===== src/rtl/pipe_pkg.sv =====
// Shared definitions for the elastic pipeline stage register and its helpers.
package pipe_pkg;

    localparam int DEF_INSTR_W = 32;
    localparam int DEF_FLAG_W  = 1;

    localparam logic [31:0] NOP_INSTR = 32'h0000_0000;

    // Occupancy of the stage; the encoding doubles as the number of held entries.
    typedef enum logic [1:0] {
        ST_EMPTY = 2'd0,
        ST_ONE   = 2'd1,
        ST_TWO   = 2'd2
    } stage_state_e;

endpackage


===== src/rtl/sat_counter.sv =====
// Saturating up-counter with synchronous active-low clear, for performance counters.
module sat_counter #(
    parameter int CNT_W = 16
) (
    input  logic             clk,
    input  logic             rst,
    input  logic             inc,
    output logic [CNT_W-1:0] cnt
);

    logic [CNT_W-1:0] cnt_q;
    logic [CNT_W-1:0] cnt_d;

    always_comb begin
        cnt_d = cnt_q;
        if (inc && (cnt_q != {CNT_W{1'b1}})) begin
            cnt_d = cnt_q + CNT_W'(1);
        end
    end

    always_ff @(posedge clk) begin
        if (!rst) begin
            cnt_q <= '0;
        end else begin
            cnt_q <= cnt_d;
        end
    end

    assign cnt = cnt_q;

endmodule


===== src/rtl/pipe_stage_reg.sv =====
// Elastic pipeline register: instruction plus flags through valid/ready, with flush,
// optional 2-entry skid buffer, NOP masking of empty outputs and a stall counter.
module pipe_stage_reg
    import pipe_pkg::*;
#(
    parameter int INSTR_W = DEF_INSTR_W,
    parameter int FLAG_W  = DEF_FLAG_W,
    parameter int SKID    = 1,
    parameter int CNT_W   = 16
) (
    input  logic               clk,
    input  logic               rst,
    input  logic               flush,
    input  logic               in_valid,
    output logic               in_ready,
    input  logic [INSTR_W-1:0] in_instr,
    input  logic [FLAG_W-1:0]  in_flags,
    output logic               out_valid,
    input  logic               out_ready,
    output logic [INSTR_W-1:0] out_instr,
    output logic [FLAG_W-1:0]  out_flags,
    output logic [CNT_W-1:0]   stall_cnt,
    output logic [1:0]         dbg_state
);

    localparam int EW = INSTR_W + FLAG_W;

    // Handshake: a transfer happens on an edge only when valid and ready are both
    // high; the producer may not rely on ready before asserting valid.
    stage_state_e    state_q, state_d;
    logic [EW-1:0]   main_q, main_d;
    logic [EW-1:0]   skid_q, skid_d;
    logic            ready_q, ready_d;
    logic            accept;
    logic            consume;
    logic [EW-1:0]   in_entry;

    assign in_entry  = {in_instr, in_flags};
    assign out_valid = (state_q != ST_EMPTY);
    assign in_ready  = (SKID != 0) ? ready_q : (out_ready || (state_q == ST_EMPTY));
    assign accept    = in_valid && in_ready;
    assign consume   = out_valid && out_ready;

    always_comb begin
        state_d = state_q;
        main_d  = main_q;
        skid_d  = skid_q;
        case (state_q)
            ST_EMPTY: begin
                if (accept) begin
                    state_d = ST_ONE;
                    main_d  = in_entry;
                end
            end
            ST_ONE: begin
                if (accept && consume) begin
                    main_d = in_entry;
                end else if (accept) begin
                    state_d = ST_TWO;
                    skid_d  = in_entry;
                end else if (consume) begin
                    state_d = ST_EMPTY;
                end
            end
            ST_TWO: begin
                if (consume) begin
                    state_d = ST_ONE;
                    main_d  = skid_q;
                end
            end
            default: state_d = ST_EMPTY;
        endcase
        // Flush wins over any handshake; the simultaneous input is dropped.
        if (flush) begin
            state_d = ST_EMPTY;
        end
        ready_d = (state_d != ST_TWO);
    end

    always_ff @(posedge clk) begin
        if (!rst) begin
            state_q <= ST_EMPTY;
            main_q  <= '0;
            skid_q  <= '0;
            ready_q <= 1'b1;
        end else begin
            state_q <= state_d;
            main_q  <= main_d;
            skid_q  <= skid_d;
            ready_q <= ready_d;
        end
    end

    assign out_instr = out_valid ? main_q[EW-1:FLAG_W] : INSTR_W'(NOP_INSTR);
    assign out_flags = out_valid ? main_q[FLAG_W-1:0] : '0;
    assign dbg_state = state_q;

    sat_counter #(
        .CNT_W (CNT_W)
    ) u_stall_cnt (
        .clk (clk),
        .rst (rst),
        .inc (out_valid && !out_ready),
        .cnt (stall_cnt)
    );

endmodule


===== config.mk =====
export PLATFORM = ihp-sg13g2
export DESIGN_NAME = pipe_stage_reg
export DESIGN_NICKNAME = d
export VERILOG_FILES = /design/src/rtl/pipe_pkg.sv /design/src/rtl/sat_counter.sv /design/src/rtl/pipe_stage_reg.sv
export SDC_FILE = /design/constraint.sdc
export NUM_CORES = 1
export LEC_CHECK = 0
export BUFFER_PORTS_ARGS = -buffer_cell sg13g2_buf_2
export CORE_ASPECT_RATIO = 1.1
export CORE_MARGIN = 20
export CORE_UTILIZATION = 35
export DETAILED_ROUTE_END_ITERATION = 8
export SLEW_MARGIN = 20
export SYNTH_ARGS = -nofsm -noshare
export SYNTH_HDL_FRONTEND = slang
export SYNTH_SLANG_ARGS = --single-unit
export TNS_END_PERCENT = 50

===== constraint.sdc =====
create_clock -name clk -period 1.7 [get_ports clk]
set_clock_uncertainty 0.1 [all_clocks]
set_input_delay 0.085 -clock clk [delete_from_list [all_inputs] [get_ports clk]]
set_output_delay 0.085 -clock clk [all_outputs]
set_load 0.02 [all_outputs]

; ---- Word-level counts from Yosys, hierarchy flattened
; Cells that the tools add are included.
; Widths: inputs -> output; s select.
[totals]
register_bits = 85
in_bits = 38
output_inout_bits = 53
[op_classes]
n_reduce_logical = 11
muxes = 13
n_bitwise = 1
addsub = 1
eq_ne = 7
[ops]
columns = op, n
row1 = $mux 33, 3
row2 = $pmux 33 s3, 1
row3 = $mux 32, 1
row4 = $add 16x1->16 const B, 1
row5 = $ne 16x16->1 const B, 1
row6 = $mux 2, 6
row7 = $ne 2x2->1 const B, 4
row8 = $pmux 2 s3, 1
row9 = $logic_and 1x1->1, 5
row10 = $reduce_and 4->1, 1
row11 = $reduce_and 3->1, 1
row12 = $reduce_bool 3->1, 1
row13 = $eq 2x1->1 const B, 1
row14 = $eq 2x2->1 const B, 1
row15 = $logic_not 2->1, 1
row16 = $reduce_bool 2->1, 1
row17 = $logic_not 1->1, 1
row18 = $mux 1, 1
row19 = $not 1->1, 1

; ---- Longest topological paths before layout
; Gate-level depths: netlist (run 1).
[depth]
depth_word = 8
mapped_depth = 8
depth_no_buf = 4

; ---- By module
; A second synthesis (run 1) with hierarchy kept.
[hier_totals]
cells_unflattened = 445
hier_area_um2 = 8134.0
[by_module_without_submodules]
columns = mod, area_each_um2, cells_per_inst, instances
row1 = pipe_stage_reg, 6628.0, 354, 1
row2 = sat_counter, 1506.0, 91, 1

; ---- Least setup slack after synthesis (run 1)
; Ideal clock, no wire load.
[synth_timing]
path_type = register to register
from = reg u_stall_cnt.cnt_q[8], in the netlist u_stall_cnt.cnt[8]
to = reg u_stall_cnt.cnt_q[5], in the netlist u_stall_cnt.cnt[5]
period_less_slack_ns = 1.211
arrival_time_ns = 0.984
path_stages_with_launch = 5
slack_ns = 0.489
setup_ns = 0.127
path_buffers = 0
path_cell_list = dfrbpq_1 -> nand4_1 -> nor4_2 -> or3_2 -> a21oi_1
[synth_between]
elab_chain_len = 2
[synth_lines]
columns = element, line_no
row1 = start: declaration, sat_counter.sv:11  ; logic [CNT_W-1:0] cnt_q;
row2 = start signal: assignment, sat_counter.sv:25  ; cnt_q <= cnt_d;
row3 = $ne 16x16->1, sat_counter.sv:16  ; if (inc && (cnt_q != {CNT_W{1'b1}})) begin
row4 = $logic_and 1x1->1, sat_counter.sv:16
; No other way between the ends.
; A chain may end at the register's enable or synchronous reset.

; ---- Worst setup path in the final report (run 1)
[layout_timing]
from = reg state_q[0], in the netlist dbg_state[0]
to = out out_instr[14]
[layout_between]
elab_chain_len = 2
[layout_lines]
columns = element, line_no
row1 = start: declaration, pipe_stage_reg.sv:30  ; stage_state_e state_q, state_d;
row2 = start signal: assignment, pipe_stage_reg.sv:87  ; state_q <= state_d;
row3 = $reduce_bool 2->1, pipe_stage_reg.sv:39  ; assign out_valid = (state_q != ST_EMPTY);
row4 = $mux 32, pipe_stage_reg.sv:94  ; assign out_instr = out_valid ? main_q[EW-1:FLAG_W] : INSTR_W'(NOP_INSTR);
row5 = end: declaration, pipe_stage_reg.sv:20  ; output logic [INSTR_W-1:0] out_instr,
; No other way between the ends.

==> results.md, run 1 <==
- The highest achievable clock rate is 0.656 GHz.
- The number of warnings printed during yosys synthesis is 1.
- The x dimension of the die is 186 µm.
- Counting every sink on the clock net gives 85.
- Entering global routing, the biggest net connects 17 pins.
- Setup violations remaining at the end of the flow were counted as 0.
- The share of synthesized area in the top cell type comes to 0.509.
- The commonest non-fill, non-tap cell in the layout is sg13g2_buf_2.
- The commonest register cell after synthesis is sg13g2_dfrbpq_1.
- The routed design has 16,500 µm of wire.
- The max-fanout violation count is 1.
- Setup repair after global routing left no endpoint under its margin.
- The antenna diode instance count is 0.
- The number of filler cells placed in the layout is 1,317.
- The category of the most critical setup path is register to primary output.
- The routed length per placed instance is 23.3 µm.
- The number of nets still failing antenna checks after routing is 0.
- The die is 200 µm tall.
- The via count is 3,882.
- After detailed routing, the wire length on Metal2 is 8730 µm.
- For this design the static power due to leakage is 783 nW.
- The sum of overflow across all layers after global routing is 0.
- The count of buffer and inverter cells on the critical path is 3.
- The flow ran to the end, but the final reports show violations.
- The port buffer count is 90.
- The initial core utilization is 0.363.
- The worst setup path is captured at a primary output.
- The combined area of the multi-input logic cells is 3610 µm².
- The share of total power dissipated in the clock network is 0.397.
- The number of hold violations in the final report was 0.
- For this design the total switching power over the nets is 849 µW.
- The die covers 37,200 µm².
- The clock transition at the register clock pins on the worst setup and hold paths after CTS is 0.03 ns.
- The buffer levels on the longest clock path is 2.
- The initial antenna violation count was 0.
- The tool flagged a number of max-cap violations equal to 0.
- Before CTS, the worst setup slack after placement is 0.285 ns.
- Counting the buffers created by CTS gives 17.
- The library cells used most frequently in the layout, excluding fill and tap cells, are 93 x sg13g2_buf_2, 85 x sg13g2_dfrbpq_1, 85 x sg13g2_tiehi, 74 x sg13g2_and2_1, 71 x sg13g2_mux2_1.
- The cell total after placement is 644.
- The most used cell along the critical path is sg13g2_buf_1.
- The minimum period implied by the final worst setup slack is 1.52 ns.
- The first-pass GRT wire length is 25,800 µm.
- In the post-route analysis, the smallest setup slack over all paths is 0.175 ns.
- The number of max-slew violations in the final report was 0.
- Along the worst path, the maximum fanout reaches 8.
- On the critical path the largest part of the delay comes from buffers and inverters.
- The synthesized area per cell is 18.0 µm².
- The total chip power is 5.23 mW.
- The iteration-0 DRC count of the detailed router is 151.
- The checks that failed: fanout limit.
- Of the synthesized area, sequential elements account for 0.509.
- For the worst setup path, the data required time is 1.51 ns.
- After the last flow step, the layout net total stands at 738.
- The post-route setup TNS is 0 ns.
- The number of global-route vias before repair was 3,994.
- The slowest stage of the critical path belongs to the cell sg13g2_dfrbpq_1.
- The sum of net half-perimeters after detailed placement is 13,100 µm.
- The first detailed-routing pass ran for 4 iterations.
- The tightest min-delay check is of the input pin to register type.
- The count of non-filler cells in the finished layout is 709.
- The combined flip-flop and latch cell area is 4160 µm².
- In the detailed route, the total length drawn on Metal4 is 464 µm.
- In the routed design, unresolved DRC markers number 0.
- Using the TritonRoute via totals, the vias-per-cell ratio works out to 5.48.
- Yosys attributes the largest share of cell area to sg13g2_dfrbpq_1 51%, sg13g2_mux2_1 16%, sg13g2_and2_1 8.2%, sg13g2_nand4_1 5.2%, sg13g2_o21ai_1 4.1%.
- Headroom to the max-slew limit came out at 0.856.
- Synthesis inferred 85 register bits.
- After detailed routing, the Metal3 layer carries 7340 µm of wire.
- The top cell type by total area after synthesis is sg13g2_dfrbpq_1.
- The mapped netlist covers 8180 µm².
- The slew at the pin closest to its max-slew limit is 0.362 ns.
- Row generation in the floorplan step produced 41 rows.
- Clock tree synthesis selected as its root buffer the cell sg13g2_buf_8.
- Across the VDD grid, the largest voltage drop is 0.0110 V.
- The switching fraction of total power is 0.162.
- STA puts the critical path data arrival time at 1.34 ns.
- The part of the power in combinational logic is 0.065.
- The combined global-route utilization of all metal layers is 0.0612.
- Synthesis produced a netlist whose cell count is 455.
- Of the cells placed in the final design, the portion with a size suffix greater than 1 is 0.165.
- The H-tree was split into 4 levels.
- The CTS tree is done.
- Walking the worst path, the cells encountered are or2_1, buf_1, buf_1, and2_1, buf_2.
- STA classifies the critical path startpoint as a register.
- Synthesis instantiated 30 different standard cells from the library.
- The fraction of power consumed by sequential logic is 0.538.
- The flow inserted 0 tap cells.
- The core region is 22,500 µm².
- The area added between synthesis and finish is 35.6%.
- The share of the cycle needed by the critical path after routing is 0.897.
- The largest incremental delay on the critical path is 0.23 ns.
- The clock latency of the later-clocked register in the worst-skew pair is 0.30 ns.
- For this design the top-level I/O count stands at 91.
- For this design the ratio of total power to cell area is 471 nW/µm².
- The design internal power is 4.38 mW.
- The routability congestion estimate is 0.519.
[through the flow]
stage / utilization / instance area, µm² / hold slack [ns]
global placement: 0.430 / 9680 / 0.178
floorplan: - / 8790 / 0.119
detailed placement: 0.430 / 9680 / 0.181
finish: 0.492 / 11100 / 0.0614
CTS: 0.492 / 11100 / 0.0461
global route: 0.492 / 11100 / 0.0635
[kinds of logic after synthesis]
kind of cell,count (synthesis),share of synthesized area
simple gates,196,0.224
flops,85,0.509
mux,71,0.157
compound gates,52,0.0594
buf+inv,50,0.0494
other cells,1,0.000887
[final timing paths]
path / slack, ns / start / cells past startpoint / endpoint
hold / removal: 0.06 / in_valid / 5 / dbg_state[0]
hold reg to reg: 0.19 / main_q[4] / 2 / main_q[4]
setup / recovery: 0.18 / dbg_state[0] / 5 / out_instr[14]
setup reg to reg: 0.29 / dbg_state[1] / 6 / main_q[16]
[worst min-delay path: stages]
cell and delay, ns:
sg13g2_buf_2 0.07, sg13g2_nand2_1 0.04, sg13g2_mux2_1 0.12, sg13g2_nand2_1 0.04, sg13g2_a21oi_1 0.06
[synth_stat cells (2+ instances only)]
master	count
sg13g2_inv_1	8
sg13g2_nor3_1	9
sg13g2_nand2_1	39
sg13g2_nor2b_1	5
sg13g2_buf_2	11
sg13g2_nor2_1	7
sg13g2_a21oi_1	12
sg13g2_mux2_1	71
sg13g2_or2_1	2
sg13g2_o21ai_1	37
sg13g2_and2_1	74
sg13g2_and3_1	4
sg13g2_buf_4	5
sg13g2_dfrbpq_1	85
sg13g2_nand3_1	5
sg13g2_buf_1	26
sg13g2_or3_2	2
sg13g2_nor4_1	2
sg13g2_a221oi_1	2
sg13g2_nand4_1	39
[registers in the layout, indices dropped and copies added (netlist names)]
name	cells
main_q	33
in_ready	1
u_stall_cnt.cnt	16
skid_q	33
dbg_state	2
[layer usage]
layer | vias to the layer above | global-route usage | share of wire
Metal1 | 2071 | - | -
Metal2 | 1737 | 0.157 | 0.53
Metal3 | 74 | 0.0946 | 0.44
Metal4 | 0 | 0 | 0.028
Metal5 | - | 0 | 0
[power groups by stage]
| stage | Clock (mW) | Combinational (mW) | Sequential, mW |
|---|---|---|---|
| final | 2.08 | 0.339 | 2.81 |
| after global routing | 2.22 | 0.376 | 2.82 |
| after CTS | 2.13 | 0.339 | 2.81 |
| after detailed placement | 0 | 0.285 | 2.84 |
| after global placement | 0 | 0.281 | 2.84 |
| after floorplan | 0 | 0.188 | 2.83 |
[final cells by class]
cell class | instances | share of cell area
clock buffers | 17 | 0.0675
repair buffers | 184 | 0.167
flip-flops and latches | 85 | 0.375
inverters | 8 | 0.00392
multi-input cells | 319 | 0.325
clock inverters | 11 | 0.00540
tie cells | 85 | 0.0556
[what timing repair did]
action,in CTS,in global routing
gates resized for setup,0,1
hold buffers,37,0
setup buffers,0,0
setup endpoints to repair,0,8
hold endpoints to repair,69,0
(Power assumes the default switching activity.)
==> run 2: changes to the inputs <==
SYNTH_HIERARCHICAL = 1   (was not set)
==> run 2 against run 1 <==
- the flow still finishes with violations (fanout limit)
- combinational power is 5% higher
- synthesized cell count is 2.2% lower
- wire length is 0.99% lower
- critical path type is now register to register
- largest power group unchanged
==> results.md, run 2 <==
- The run finished, with violations left.
- The final reports fail on fanout limit.
- The net switching power is 843 µW (-0.73%).
- The count of non-filler cells in the finished layout was 696 (-1.8%).
- The Metal2 track demand over resource is 0.149 (-0.00816).
- Leaving out fill and tap cells, the most frequent cell in the layout is sg13g2_buf_2.
- The initial core utilization came to 0.362 (-0.000978).
- The largest net degree at the start of global routing is 17 (unchanged).
- The via-per-instance ratio is 5.44 (-0.63%).
- The number of well taps is 0 (unchanged).
- By startpoint and endpoint, the worst setup path is classified as register to register.
- The slew at the pin closest to its max-slew limit was 0.387 ns (+0.0248 ns).
- The worst setup path is captured at a register.
- The number of core rows is 41 (unchanged).
- In the synthesized netlist the dominant register cell turns out to be sg13g2_dfrbpq_1.
- The count of boundary I/O pins is 91 (unchanged).
- The headroom to the max-slew limit is 0.846 (-0.00988).
- The maximum VDD drop was 0.00951 V (-14%).
- The vertical die dimension is 200 µm (-0.24%).
- By area the synthesized netlist is led by sg13g2_dfrbpq_1 51%, sg13g2_mux2_1 15%, sg13g2_nand4_1 5.5%, sg13g2_o21ai_1 5.0%, sg13g2_and2_1 4.7%.
- The number of max-slew violations in the final report is 0 (unchanged).
- The number of detailed-route iterations in the first pass was 4 (unchanged).
- The category of the worst setup path launch point is a register.
- The kind of cell with the highest combined delay on the critical path is simple AND/OR/NAND/NOR gates.
- The total leakage power is 789 nW (+0.71%).
- The area of the core region came to 22,500 µm² (-0.33%).
- On the critical path, the stage with the largest delay is an instance of sg13g2_dlygate4sd3_1.
- The combined global-route utilization of all metal layers was 0.0603 (-0.000868).
- Walking the worst path, the cells encountered are nand3b_1, nand2b_1, and2_1, o21ai_1, dlygate4sd3_1.
- The buffer levels on the longest clock path is 2 (unchanged).
- Counting instances in the post-synthesis netlist gives the leading cell types as 85 x sg13g2_dfrbpq_1, 68 x sg13g2_mux2_1, 45 x sg13g2_o21ai_1, 42 x sg13g2_and2_1, 41 x sg13g2_nand4_1.
- The minimum period implied by the final worst setup slack is 1.55 ns (+0.0276 ns).
- The number of filler cells placed in the layout came to 1,314 (-0.23%).
- The routability congestion estimate came to 0.506 (-2.5%).
- The clock transition at the register clock pins on the worst setup and hold paths after CTS is 0.03 ns (about the same).
- The H-tree depth was 4 (unchanged).
- The max-fanout violation count is 1 (unchanged).
- The share of the cycle needed by the critical path after routing is 0.913 (+0.0163).
- The library cell with the highest instance count after synthesis is sg13g2_dfrbpq_1.
- The design internal power is 4.40 mW (+0.41%).
- The total chip power is 5.24 mW (+0.22%).
- The largest incremental delay on the critical path came to 0.38 ns (+0.15 ns).
- The synthesized area per cell is 18.3 µm² (+1.6%).
- The fraction of layout instances using a drive strength above 1 is 0.168 (+0.00308).
- The number of hold violations in the final report is 0 (unchanged).
- The top cell type by total area after synthesis is sg13g2_dfrbpq_1.
- The number of max-capacitance violations reported is 0 (unchanged).
- The total die area was 37,000 µm² (-0.48%).
- The critical-path maximum fanout was 7 (-1).
- The CTS tree is done.
- The iteration-0 DRC count of the detailed router is 176 (+17%).
- In the layout the commonest cells are 98 x sg13g2_buf_2, 85 x sg13g2_dfrbpq_1, 85 x sg13g2_tiehi, 68 x sg13g2_mux2_1, 45 x sg13g2_o21ai_1.
- The power density of the placed cells is 479 nW/µm² (+1.6%).
- The routed length per placed instance is 23.5 µm (+0.86%).
- The number of nets still failing antenna checks after routing is 0 (unchanged).
- The total setup violations reported at the end of the flow is 0 (unchanged).
- The TritonCTS sink count came to 85 (unchanged).
- The number of design rule violations left after detail routing is 0 (unchanged).
- The sum of net half-perimeters after detailed placement is 12,700 µm (-2.7%).
- The clock latency of the later-clocked register in the worst-skew pair is 0.29 ns (about the same).
- The placement-stage cell area is 9530 µm² (-1.6%).
- The total clock buffers created by CTS came to 17 (unchanged).
- The sequential area share after synthesis came to 0.512 (+0.00306).
- Setup repair after global routing left no endpoint under its margin.
- The layout net count is 725 (-1.8%).
- The clock power share came to 0.395 (-0.002).
- The post-route setup TNS is 0 ns (unchanged).
- Metal2 is the most crowded layer.
- The top cell type's share of synthesized area was 0.512 (+0.00306).
- The arrival time of the worst setup path is 1.63 ns (+0.29 ns).
- The fraction of power consumed by sequential logic is 0.537 (about the same).
- The sum of overflow across all layers after global routing is 0 (unchanged).
- The area added between synthesis and finish is 34.6%.
- The first-pass GRT wire length is 25,500 µm (-1.0%).
- The via count is 3,787 (-2.4%).
- The initial antenna violation count came to 0 (unchanged).
- The cell count after synthesis is 445 (-2.2%).
- The flip-flop and latch count after synthesis came to 85 (unchanged).
- The data required time of the worst path is 1.78 ns (+0.27 ns).
- The tree is rooted in a sg13g2_buf_8.
- The x dimension of the die is 185 µm (-0.24%).
- The port buffer count is 90 (unchanged).
- The cell total after placement is 631 (-2.0%).
- The unique cell type count in the Yosys netlist was 26 (-13%).
- The antenna diode instance count was 0 (unchanged).
- The switching fraction of total power came to 0.161 (-0.00155).
- The post-route standard cell area excluding fillers came to 10,900 µm² (-1.3%).
- The total length of routed wires is 16,400 µm (-0.99%).
- The Metal4 demand-to-capacity share in global routing is 0.00245 (+0.00245).
- The synthesized area came to 8130 µm² (-0.60%).
- The part of the power in combinational logic is 0.068 (+0.003).
- The count of buffer and inverter cells on the critical path came to 1 (-2).
- The number of global-route vias before repair is 3,905 (-2.2%).
- The number of warnings printed during yosys synthesis came to 4 (+3).
- The path class of the lowest-slack min-delay path is input pin to register.
- The global routing usage on Metal3 is 0.0961 (+0.00144).
- The highest achievable clock rate is 0.644 GHz (-1.8%).
-- run 2: cell types whose count changed after synthesis, moves of 3 or more --
cell            previous run  this run
sg13g2_mux2_1             71        68
sg13g2_nor2b_1             5        35
sg13g2_nor3_1              9         3
sg13g2_buf_8               0         6
sg13g2_buf_1              26        21
sg13g2_and4_1              1         4
sg13g2_and2_1             74        42
sg13g2_buf_2              11         4
sg13g2_o21ai_1            37        45
-- run 2: power by group through the flow --
stage               Combinational (mW)  Sequential, mW  Clock, mW
detailed placement               0.303            2.84          0
floorplan                        0.215            2.83          0
global placement                 0.299            2.84          0
global route                     0.395            2.82       2.18
CTS                              0.358            2.82       2.11
finish                           0.357            2.82       2.07
-- run 2: cell type report --
class	count	area [µm²]	area share
Timing Repair Buffer	174	1780	0.162
Inverter	8	43.5	0.00398
Tie cell	85	617	0.0563
Clock inverter	11	59.9	0.00547
Sequential cell	85	4160	0.380
Clock buffer	17	749	0.0684
Multi-Input combinational cell	316	3540	0.323
-- run 2: what timing repair did --
item	CTS	global route
setup buffers	0	0
setup endpoints to repair	0	1
gates resized for setup	0	2
endpoints found under the hold margin	69	0
hold buffers	37	0
-- run 2: cells by family after synthesis --
family / count (synthesis) / synth area share
compound gates: 59 / 0.0669
buf+inv: 42 / 0.0513
simple gates: 189 / 0.216
mux: 68 / 0.152
other cells: 2 / 0.00178
flops: 85 / 0.512
-- run 2: path summary, 6_finish.rpt --
| kind | from | endpoint | slack, ns | cells past startpoint |
|---|---|---|---|---|
| min reg2reg | main_q[4] | main_q[4] | 0.19 | 2 |
| min | in_valid | dbg_state[1] | 0.05 | 5 |
| max reg2reg | dbg_state[1] | main_q[3] | 0.15 | 5 |
| max | dbg_state[1] | main_q[3] | 0.15 | 5 |
-- run 2: layer usage --
metal   wire (µm)  share of wire
Metal3       7410           0.45
Metal2       8380           0.51
Metal5          1       0.000061
Metal4        593          0.036
-- run 2: tightest hold or removal path: stages --
cell and delay [ns]:
sg13g2_buf_2 0.07, sg13g2_nand3b_1 0.08, sg13g2_o21ai_1 0.07, sg13g2_nand3_1 0.06, sg13g2_inv_1 0.03
-- run 2: per-stage QoR --
| stage | worst slack [ns] | hold slack, ns | utilization |
|---|---|---|---|
| 2_1_floorplan | 0.158 | 0.0923 | - |
| 3_5_place_dp | 0.221 | 0.184 | 0.424 |
| 3_3_place_gp | 0.262 | 0.177 | 0.424 |
| 4_1_cts | 0.0516 | 0.0362 | 0.487 |
| 5_1_grt | 0.00331 | 0.0607 | 0.487 |
| 6_report | 0.148 | 0.0456 | 0.487 |
==> run 3: changes to the inputs <==
GPL_TIMING_DRIVEN = 0   (was not set)
PLACE_DENSITY = 0.55   (was not set)
==> run 3 against run 2 <==
- utilization up 1.4 points
- the run still ends with fanout limit unresolved
- fmax decreased by 1.5%
- register-to-register slack worse by 0.02 ns
- clock-buffer cell count unchanged
- cell count rose by 3.3%
- non-clock buffer count up 23
- first-iteration DRC count is 26% lower
- combinational power grew 11%
- clock power about the same
==> results.md, run 3 (same netlist as run 2, synthesis figures left out) <==
- The flow ran to the end, but the final reports show violations.
- The final reports fail on fanout limit.
- The initial antenna violation count is 0 (unchanged).
- The slew at the pin closest to its max-slew limit came to 0.283 ns (-0.103 ns).
- CTS placed an instance of sg13g2_buf_8 at the clock tree root.
- The routed length per placed instance came to 25.4 µm (+8.1%).
- The final design utilization is 0.501 (+0.0138).
- The TritonCTS sink count came to 85 (unchanged).
- The clock latency of the later-clocked register in the worst-skew pair is 0.29 ns (about the same).
- The worst hold slack after final layout is 0.0390 ns (-0.00655 ns).
- The vertical die dimension was 200 µm (unchanged).
- The fraction of layout instances using a drive strength above 1 is 0.179 (+0.0113).
- The total setup violations reported at the end of the flow was 0 (unchanged).
- The x dimension of the die is 185 µm (unchanged).
- The combined flip-flop and latch cell area came to 4160 µm² (unchanged).
- The power density of the placed cells came to 470 nW/µm² (-1.8%).
- The buffer levels on the longest clock path is 2 (unchanged).
- In the layout the commonest cells are 96 x sg13g2_buf_2, 85 x sg13g2_dfrbpq_1, 85 x sg13g2_tiehi, 68 x sg13g2_mux2_1, 55 x sg13g2_buf_1.
- The category of the worst setup path launch point is a register.
- The via-per-instance ratio is 5.25 (-3.5%).
- The antenna diode instance count was 0 (unchanged).
- The iteration-0 DRC count of the detailed router was 130 (-26%).
- The critical-path maximum fanout came to 8 (+1).
- The layout net count is 748 (+3.2%).
- The total chip power is 5.29 mW (+0.97%).
- The net switching power came to 873 µW (+3.5%).
- The switching fraction of total power is 0.165 (+0.00404).
- The headroom to the max-slew limit is 0.887 (+0.0412).
- The part of the power in combinational logic is 0.075 (+0.007).
- The number of well taps came to 0 (unchanged).
- The path class of the lowest-slack min-delay path is input pin to register.
- The number of max-slew violations in the final report is 0 (unchanged).
- The combined global-route utilization of all metal layers is 0.0681 (+0.00784).
- The clock power share is 0.393 (-0.002).
- The CTS tree is done.
- The H-tree depth was 4 (unchanged).
- The port buffer count is 90 (unchanged).
- The total length of routed wires is 18,300 µm (+12%).
- The total clock buffers created by CTS came to 17 (unchanged).
- The number of core rows is 41 (unchanged).
- The design internal power is 4.42 mW (+0.48%).
- The clock transition at the register clock pins on the worst setup and hold paths after CTS is 0.03 ns (about the same).
- The total die area is 37,000 µm² (unchanged).
- The max-fanout violation count is 1 (unchanged).
- The number of max-capacitance violations reported is 0 (unchanged).
- The sum of net half-perimeters after detailed placement is 14,200 µm (+12%).
- The via count came to 3,775 (-0.32%).
- The initial core utilization is 0.362 (unchanged).
- The minimum period implied by the final worst setup slack was 1.58 ns (+0.0241 ns).
- The capturing element type of the critical path is a register.
- The sum of overflow across all layers after global routing is 0 (unchanged).
- The category of the most critical setup path is register to register.
- The count of boundary I/O pins is 91 (unchanged).
- The routability congestion estimate is 0.505 (-0.14%).
- The first-pass GRT wire length is 27,900 µm (+9.5%).
- The number of hold violations in the final report is 0 (unchanged).
- The largest net degree at the start of global routing is 17 (unchanged).
- The combined area of the multi-input logic cells is 3560 µm² (+0.56%).
- Setup repair after global routing left no endpoint under its margin.
- The area of the core region is 22,500 µm² (unchanged).
- The fraction of power consumed by sequential logic is 0.532 (-0.005).
- The number of global-route vias before repair was 4,145 (+6.1%).
- The number of detailed-route iterations in the first pass came to 4 (unchanged).
- The maximum VDD drop is 0.00942 V (-0.95%).
- The number of nets still failing antenna checks after routing is 0 (unchanged).
- The area added between synthesis and finish is 38.4%.
- The highest achievable clock rate was 0.634 GHz (-1.5%).
- The number of design rule violations left after detail routing came to 0 (unchanged).
- The commonest non-fill, non-tap cell in the layout is sg13g2_buf_2.
- The data required time of the worst path is 1.78 ns (about the same).
- The arrival time of the worst setup path came to 1.65 ns (+0.02 ns).
- The number of filler cells placed in the layout is 1,331 (+1.3%).
- The total leakage power was 766 nW (-2.8%).
- The share of the cycle needed by the critical path after routing is 0.927 (+0.0142).
==> run 3: cell types whose count changed in the layout (fill, tap and decap cells not counted) <==
| cell | delta |
|---|---|
| sg13g2_nor4_2 | +1 |
| sg13g2_nor2_2 | +2 |
| sg13g2_buf_1 | +16 |
| sg13g2_dlygate4sd3_1 | -1 |
| sg13g2_nor2_1 | -2 |
| sg13g2_buf_8 | +7 |
| sg13g2_buf_2 | -2 |
| sg13g2_nor4_1 | -1 |
| sg13g2_buf_4 | +3 |
| sg13g2_and4_2 | +1 |
| sg13g2_and4_1 | -1 |
==> run 3: path summary, 6_finish.rpt <==
path | from | end | slack (ns) | cells after the start
setup / recovery | dbg_state[1] | u_stall_cnt/cnt[7] | 0.12 | 8
hold / removal | in_valid | dbg_state[1] | 0.04 | 5
hold reg to reg | main_q[14] | main_q[14] | 0.19 | 2
setup reg to reg | dbg_state[1] | u_stall_cnt/cnt[7] | 0.12 | 8
==> run 3: cell type report <==
cell class	instances	share of cell area
sequential	85	0.370
multi-input combinational	316	0.316
timing repair buffer	163	0.150
clock buffer	17	0.0666
tie	85	0.0548
buffer	34	0.0332
clock inverter	11	0.00532
inverter	8	0.00387
==> run 3: per-stage QoR <==
step	setup WS [ns]	TNS [ns]	std cells	instance area (µm²)
2_1_floorplan	0.158	0	528	8740
3_3_place_gp	-0.146	-0.812	618	9550
3_5_place_dp	-0.236	-1.93	648	9770
4_1_cts	0.00474	0	712	11200
5_1_grt	0.0109	0	719	11300
6_report	0.123	0	719	11300
==> run 3: layer usage <==
layer | global-route usage | vias up | routed length (µm)
Metal5 | 0 | - | 0
Metal4 | 0.00269 | 0 | 233
Metal3 | 0.103 | 36 | 7740
Metal2 | 0.175 | 1657 | 10300
Metal1 | - | 2082 | -
==> run 3: power by group through the flow <==
stage                     registers, mW  clock network, mW  logic, mW
after CTS                          2.82               2.13      0.394
after global placement             2.84                  0      0.318
final                              2.82               2.08      0.395
after floorplan                    2.83                  0      0.215
after global routing               2.82               2.20      0.435
after detailed placement           2.84                  0      0.339
==> run 3: worst max-delay path: stages, from the launching register on <==
cell,delay [ns]
sg13g2_dfrbpq_1,0.24
sg13g2_nor2_2,0.08
sg13g2_buf_1,0.10
sg13g2_buf_2,0.14
sg13g2_nor2_2,0.12
sg13g2_and4_2,0.25
sg13g2_and4_1,0.22
sg13g2_and4_1,0.18
sg13g2_nor3_1,0.04
==> run 3: repair_timing <==
action	in CTS	in global routing
gates resized for setup	4	2
setup buffers	0	7
pin swaps	0	3
endpoints found under the hold margin	75	0
setup endpoints to repair	16	34
hold buffers	36	0
